$ cat src/rtl/fetch_ctrl.sv
// Fetch controller: sequences PC increment/load/hold commands, buffers redirects
// that arrive while downstream is stalled, and halts on misaligned targets.
module fetch_ctrl (
    input  logic        clk,
    input  logic        rst,
    input  logic        en,
    input  logic        stall,
    input  logic        halt_req,
    input  logic        redir_valid,
    input  logic [31:0] redir_target,
    output logic [1:0]  PC_op,
    output logic [31:0] PC_in,
    output logic        fetch_valid,
    output logic        flush,
    output logic        redir_pending,
    output logic        misalign_err
);

    typedef enum logic [2:0] {
        IDLE   = 3'd0,
        RUN    = 3'd1,
        STALL  = 3'd2,
        FLUSH  = 3'd3,
        HALTED = 3'd4
    } state_t;

    localparam logic [1:0] OP_INC  = 2'b00;
    localparam logic [1:0] OP_LOAD = 2'b01;
    localparam logic [1:0] OP_HOLD = 2'b10;

    state_t      state;
    logic [31:0] redir_buf;
    logic        active;
    logic        bad_redir;
    logic        defer;

    assign active    = (state == RUN) || (state == STALL) || (state == FLUSH);
    assign bad_redir = redir_valid && (redir_target[1:0] != 2'b00);
    // A redirect cannot be loaded while stalled or during the flush bubble, so it is parked
    assign defer     = stall || (state == FLUSH);

    always_comb begin
        PC_op = OP_HOLD;
        PC_in = '0;
        if (active && !bad_redir) begin
            if (redir_valid) begin
                if (!defer) begin
                    PC_op = OP_LOAD;
                    PC_in = redir_target;
                end else if (!stall) begin
                    PC_op = OP_INC;
                end
            end else if (!halt_req && !stall) begin
                if (redir_pending) begin
                    PC_op = OP_LOAD;
                    PC_in = redir_buf;
                end else begin
                    PC_op = OP_INC;
                end
            end
        end
    end

    always_ff @(posedge clk or negedge rst) begin
        if (!rst) begin
            state         <= IDLE;
            redir_buf     <= '0;
            fetch_valid   <= 1'b0;
            flush         <= 1'b0;
            redir_pending <= 1'b0;
            misalign_err  <= 1'b0;
        end else begin
            case (state)
                IDLE: begin
                    fetch_valid <= 1'b0;
                    flush       <= 1'b0;
                    if (en) state <= RUN;
                end
                RUN, STALL, FLUSH: begin
                    flush <= 1'b0;
                    if (bad_redir) begin
                        misalign_err  <= 1'b1;
                        fetch_valid   <= 1'b0;
                        redir_pending <= 1'b0;
                        redir_buf     <= '0;
                        state         <= HALTED;
                    end else if (redir_valid) begin
                        if (defer) begin
                            redir_buf     <= redir_target;
                            redir_pending <= 1'b1;
                            if (stall) begin
                                state <= STALL;
                            end else begin
                                fetch_valid <= 1'b1;
                                state       <= RUN;
                            end
                        end else begin
                            redir_pending <= 1'b0;
                            fetch_valid   <= 1'b0;
                            flush         <= 1'b1;
                            state         <= FLUSH;
                        end
                    end else if (halt_req) begin
                        fetch_valid   <= 1'b0;
                        redir_pending <= 1'b0;
                        redir_buf     <= '0;
                        state         <= HALTED;
                    end else if (stall) begin
                        state <= STALL;
                    end else if (redir_pending) begin
                        redir_pending <= 1'b0;
                        fetch_valid   <= 1'b0;
                        flush         <= 1'b1;
                        state         <= FLUSH;
                    end else begin
                        fetch_valid <= 1'b1;
                        state       <= RUN;
                    end
                end
                HALTED: begin
                    fetch_valid <= 1'b0;
                    flush       <= 1'b0;
                end
                default: begin
                    fetch_valid   <= 1'b0;
                    flush         <= 1'b0;
                    redir_pending <= 1'b0;
                    state         <= IDLE;
                end
            endcase
        end
    end

endmodule

$ cat config.mk
export PLATFORM = ihp-sg13g2
export DESIGN_NAME = fetch_ctrl
export DESIGN_NICKNAME = d
export VERILOG_FILES = /design/src/rtl/fetch_ctrl.sv
export SDC_FILE = /design/constraint.sdc
export NUM_CORES = 1
export LEC_CHECK = 0
export ABC_AREA = 1
export ABC_CLOCK_PERIOD_IN_PS = 2700
export BUFFER_PORTS_ARGS = -buffer_cell sg13g2_buf_2
export CORE_UTILIZATION = 40
export CTS_BUF_LIST = sg13g2_buf_2
export CTS_CLUSTER_DIAMETER = 60
export CTS_CLUSTER_SIZE = 4
export DETAILED_ROUTE_END_ITERATION = 16
export SLEW_MARGIN = 0
export SYNTH_ARGS = -nofsm -noshare
export SYNTH_HDL_FRONTEND = slang
export SYNTH_SLANG_ARGS = --single-unit
$ cat constraint.sdc
create_clock -name clk -period 2.7 [get_ports clk]
set_input_delay 0.27 -clock clk [delete_from_list [all_inputs] [get_ports clk]]
set_output_delay 0.27 -clock clk [all_outputs]
set_load 0.05 [all_outputs]
==> out/metrics.csv, run 1 <==
metric;value;unit
outcome;complete, no violations;
synth.yosys.seq_area_share;43.9;%
initial_core_util;41.5;%
min_period_over_period;67.2;%
grt_pass1_wl;12700;um
nWellTaps;0;
row_count;26;
post-cts-setup-buffers;0;
place.gp.congestion;0.537;
ys_types;21;
ys_ff_latch;37;
dr.pass1.iters;4;
netlist_top_cells_area;dfrbpq_1 44%, nand2_2 8.4%, a22oi_1 7.9%;
synth_top_area_share;43.9;%
cap_violations;0;
cts_sinks;37;
worstSetupPathType;register to output port;
syn_avg_cell_area;14.5;um2
via_per_inst;5.14;
die_x;137;um
drv_fanout;0;
dp_cells;368;
drc_errors;0;
worst_slew_margin_rel;87.1;%
holdBufCountCts;0;
min_period;1.81;ns
clkTransAtPathRegs;0.06;ns
r2r_cells;9;
clock_skew;0.0113;ns
drive_above_1_share;31.8;%
setup_slack;0.885;ns
grt_pass1_vias;2102;
leakagePower;336;nW
ys_warn_count;1;
power.density;214;mW/mm2
crit_arrival;1.54;ns
overflow;0;
peakVddDrop;1.41;mV
vias;1954;
antennaDiodeCount;0;
grt_usage;6.04;%
slowest_delay;0.23;ns
htree_levels;3;
endpoint_kind;output port;
tightest_slew;0.324;ns
synth_cells;285;
clock.fmax;0.551;GHz
hold-worst-slack;0.220;ns
fin_setup_tns;0;ns
numPortBuffers;73;
cts_inserted_buffers;9;
dp_slack;1.06;ns
nets;417;
rsz0062_at_grt;false;
hold_path_class;input port to register;
first_iter_violations;99;
setup_viol;0;
clk_latency;0.24;ns
start_kind;register;
avgRoutedWirePerCell;21.2;um
cts_buffer_depth;2;
cts_tree;done;
grt_max_degree;9;
stdcell_count;380;
synth_top_cell_by_area;dfrbpq_1;
synth_area;0.00413;mm2
ant_nets;0;
hpwl;6550;um
cts_resized;0;
dieArea;0.0187;mm2
drv_slew;0;
crit_top_cell;buf_1;
hold_path_depth;3;
antenna_found_initial;0;
core-area;0.00995;mm2
required;2.43;ns
ys.flop_type;dfrbpq_1;
io_pins;76;
cts_root_buf;buf_2;
wl;8070;um
cp_slowest_cell;dfrbpq_1;
fp.dieH;137;um
worstPathCellList;inv_1 > nand3_1 > nand2_1 > nor2_2 > buf_1 > buf_1 > a22oi_1 > nor2_1 > buf_2;
areaGrowthSynthToFinish;15.5;%
critical_path_peak_fanout;8;
hold_viol;0;
[path summary, 6_finish.rpt]
check | start | end | slack, ns
max | state[2]$_DFFE_PN0P_ | PC_in[22] | 0.89
min | en | state[0]$_DFFE_PN0P_ | 0.22
max reg2reg | state[1]$_DFFE_PN0P_ | redir_buf[19]$_DFFE_PN0P_ | 1.18
min reg2reg | misalign_err$_DFFE_PN0P_ | misalign_err$_DFFE_PN0P_ | 0.30
max in group asynchronous | rst | redir_buf[19]$_DFFE_PN0P_ | 1.90
min in group asynchronous | rst | redir_buf[30]$_DFFE_PN0P_ | 0.27
[kinds of logic (layout without fill, tap and decap cells)]
kind of cell | after synthesis | count (layout) | synth area share (%)
DFF | 37 | 37 | 43.9
AOI/OAI and AO/OA | 68 | 68 | 16.3
buffers and inverters | 59 | 153 | 13.4
other | 1 | 2 | 0.176
and+or+nand+nor | 120 | 120 | 26.2
[synthesized netlist by cell type, types with 7 or more instances]
master and instances:
buf_2 7, nor2_1 33, a22oi_1 30, o21ai_1 33
dfrbpq_1 37, nand2_1 9, buf_1 8, nor2b_1 33
inv_1 36, nand2_2 32
[power by group]
| group | internal, mW | switching (mW) | total [mW] |
|---|---|---|---|
| clock | 0.0689 | 0.116 | 0.185 |
| combinational | 0.0406 | 0.0430 | 0.0837 |
| sequential | 0.745 | 0.00870 | 0.753 |
[layout by cell type, fill, tap and decap left out]
master    count
buf_2        83
inv_1        39
dfrbpq_1     37
nor2b_1      33
nor2_1       33
o21ai_1      33
nand2_2      32
a22oi_1      30
buf_1        30
nand2_1       9
nor2_2        4
nand3_1       4
a21oi_1       4
nand2b_1      2
nor3_1        2
tielo         2
inv_2         1
nor2b_2       1
a21o_1        1
[routing by layer]
layer / track usage, % / wire [um] / vias to the layer above / part of all wire (%)
Metal1: - / - / 1125 / -
Metal2: 13.9 / 4320 / 823 / 54
Metal3: 10.6 / 3740 / 6 / 46
Metal4: 0 / 9 / 0 / 0.11
Metal5: 0 / 0 / - / 0
[final cells by class]
type	instances	area [um2]
flip-flops and latches	37	1810
inverters	37	203
clock buffers	9	81.6
clock inverters	3	16.3
tie cells	2	14.5
multi-input cells	188	1760
fillers	646	5180
repair buffers	104	889
[critical path, delay by kind of cell (launching register included)]
kind	cells	cell delay (ns)
buffers and inverters	4	0.64
AND/OR/NAND/NOR	4	0.36
flip-flops	1	0.23
AO/OA/AOI/OAI	1	0.08
[registers in the layout, indices dropped and copies added (netlist names)]
register,cells
fetch_valid,1
flush,1
redir_buf,30
state,3
misalign_err,1
redir_pending,1
[stage by stage]
step                utilization, %  power [mW]  instance area [um2]
finish                        48.0        1.02                 4770
global route                  48.0        1.06                 4770
CTS                           48.0        1.03                 4770
detailed placement            47.0       0.848                 4680
global placement              47.0       0.847                 4680
floorplan                        -       0.809                 4140
Power figures use the tool's default switching activity.
==> inputs of run 2 (changes only) <==
Settings changed: ABC_CLOCK_PERIOD_IN_PS 2700 to 1700.
Clock period 2.7 ns to 1.7 ns, I/O delays scaled along.
==> run 2 against run 1 <==
Effect of this change:
- worst hold slack worse by 0.11 ns
- combinational power is 67% higher
- clock power is 66% higher
- core utilization is 1.1 points higher
- register-to-register slack worse by 0.73 ns
- count of clock-buffer cells in the layout stayed put
- first-iteration DRC count is 15% lower
- wire length is 3.7% higher
- design area is 2.3% higher
- sequential cell count stayed put
- via count is 4.2% higher
- final cell count is 2.4% higher
- critical path type unchanged
- critical endpoint is now PC_in[18]
- highest routed layer unchanged
==> out/metrics.csv, run 2 (synthesis gave the netlist of run 1 again) <==
metric;value;unit
antenna_found_initial;0;
fin_setup_tns;0;ns
cts_root_buf;buf_2;
crit_end;PC_in[18];
drc_errors;0;
avgRoutedWirePerCell;21.5;um
setup_viol;0;
drv_fanout;0;
min_period_over_period;89.7;%
worst_slew_margin_rel;90.2;%
pwr-share-comb;8.5;%
clock.fmax;0.656;GHz
initial_core_util;41.5;%
grt_pass1_wl;13100;um
wl;8370;um
holdBufCountCts;0;
cts_sinks;37;
antennaDiodeCount;0;
leakagePower;339;nW
slowest_delay;0.22;ns
layout_common_cells;85 x buf_2, 39 x inv_1, 36 x dfrbpq_1;
r2r_slack;0.45;ns
nWellTaps;0;
required;1.53;ns
r2r-end;redir_buf[17]$_DFFE_PN0P_;
numPortBuffers;73;
cts_buffer_depth;2;
r2r-start;state[1]$_DFFE_PN0P_;
hpwl;6700;um
worstSetupPathType;register to output port;
clk_latency;0.25;ns
cp_slowest_cell;dfrbpq_2;
crit_arrival;1.36;ns
start_kind;register;
p_int;1.36;mW
io_pins;76;
vias;2037;
pwr-share-clk;18.7;%
cp-startpoint;state[2]$_DFFE_PN0P_;
final_util;49.1;%
die_x;137;um
dr.pass1.iters;4;
ant_nets;0;
cts_tree;done;
core-area;0.00995;mm2
hold_viol;0;
clkTransAtPathRegs;0.06;ns
drv_slew;0;
grt_max_degree;9;
rsz0062_at_grt;false;
cts_inserted_buffers;9;
total_power;1.64;mW
hold_path_class;input port to register;
critical_path_peak_fanout;8;
dieArea;0.0187;mm2
drive_above_1_share;32.9;%
clock_skew;0.00628;ns
r2r_cells;8;
cap_violations;0;
htree_levels;3;
overflow;0;
reg_top3;redir_buf x30, state x3;
mostFrequentLayoutCell;buf_2;
nets;426;
grt_usage;6.34;%
worstPathCellList;inv_1 > nand3_1 > nand2_1 > nor2_2 > buf_2 > buf_2 > a22oi_1 > nor2_1 > buf_4;
areaGrowthSynthToFinish;18.2;%
fp.dieH;137;um
first_iter_violations;84;
largest_reg_flops;30;
crit_top_cell;buf_2;
p_sw_share;17.1;%
p_seq_share;72.8;%
grt_pass1_vias;2128;
min_period;1.53;ns
place.gp.congestion;0.538;
power.density;337;mW/mm2
top_register;redir_buf;
endpoint_kind;output port;
tightest_slew;0.246;ns
peakVddDrop;5.98;mV
row_count;26;
via_per_inst;5.24;
switchingPower;0.282;mW
outcome;complete, no violations;
## run 2: cell count changes in the layout (fill, tap and decap cells not counted), sizes merged
cell	delta
buf	+9
## run 2: worst min path at each step
stage                             startpoint                       end  slack, ns  cells past startpoint
finish                                    en      state[0]$_DFFE_PN0P_       0.11                      3
detailed placement  misalign_err$_DFFE_PN0P_  misalign_err$_DFFE_PN0P_       0.28                      1
CTS                                       en      state[0]$_DFFE_PN0P_        0.1                      3
global route                              en      state[0]$_DFFE_PN0P_       0.08                      3
floorplan                                rst   fetch_valid$_DFFE_PN0P_       0.27                      0
global placement    misalign_err$_DFFE_PN0P_  misalign_err$_DFFE_PN0P_       0.28                      1
## run 2: worst max-delay path: cells and delay by family (launching register included)
kind	cells	cell delay, ns
buffers and inverters	4	0.44
AND/OR/NAND/NOR	4	0.36
flip-flops	1	0.22
AO/OA/AOI/OAI	1	0.07
## run 2: cell type report
| cell class | count | area, um2 |
|---|---|---|
| tie cells | 2 | 14.5 |
| multi-input cells | 188 | 1760 |
| clock buffers | 9 | 81.6 |
| repair buffers | 113 | 996 |
| clock inverters | 3 | 16.3 |
| flip-flops and latches | 37 | 1810 |
| inverters | 37 | 203 |
| fillers | 618 | 5070 |
## run 2: layer usage
| layer | wire, um | part of all wire, % | track usage (%) | vias to the layer above |
|---|---|---|---|---|
| Metal1 | - | - | - | 1145 |
| Metal2 | 4550 | 54 | 15.8 | 877 |
| Metal5 | 0 | 0 | 0 | - |
| Metal3 | 3770 | 45 | 10.2 | 15 |
| Metal4 | 48 | 0.57 | 0 | 0 |
## run 2: stage by stage
step | setup WS [ns] | instance area [um2] | hold slack (ns) | cells
after floorplan | 0.337 | 4140 | 0.267 | 286
after global placement | 0.389 | 4730 | 0.276 | 373
after detailed placement | 0.327 | 4730 | 0.277 | 373
after CTS | 0.0208 | 4830 | 0.0983 | 385
after global routing | 0.0128 | 4880 | 0.0775 | 389
final | 0.175 | 4880 | 0.111 | 389
## run 2: what timing repair did
action,4_1_cts,5_1_grt
gates resized for setup,0,6
endpoints found under the setup margin,0,20
setup buffers,0,4
## run 2: power by group through the flow
stage	clock [mW]	sequential [mW]	combinational [mW]
final	0.308	1.20	0.140
after global routing	0.356	1.20	0.156
after CTS	0.316	1.20	0.138
after detailed placement	0	1.21	0.137
after global placement	0	1.21	0.136
after floorplan	0	1.21	0.0735
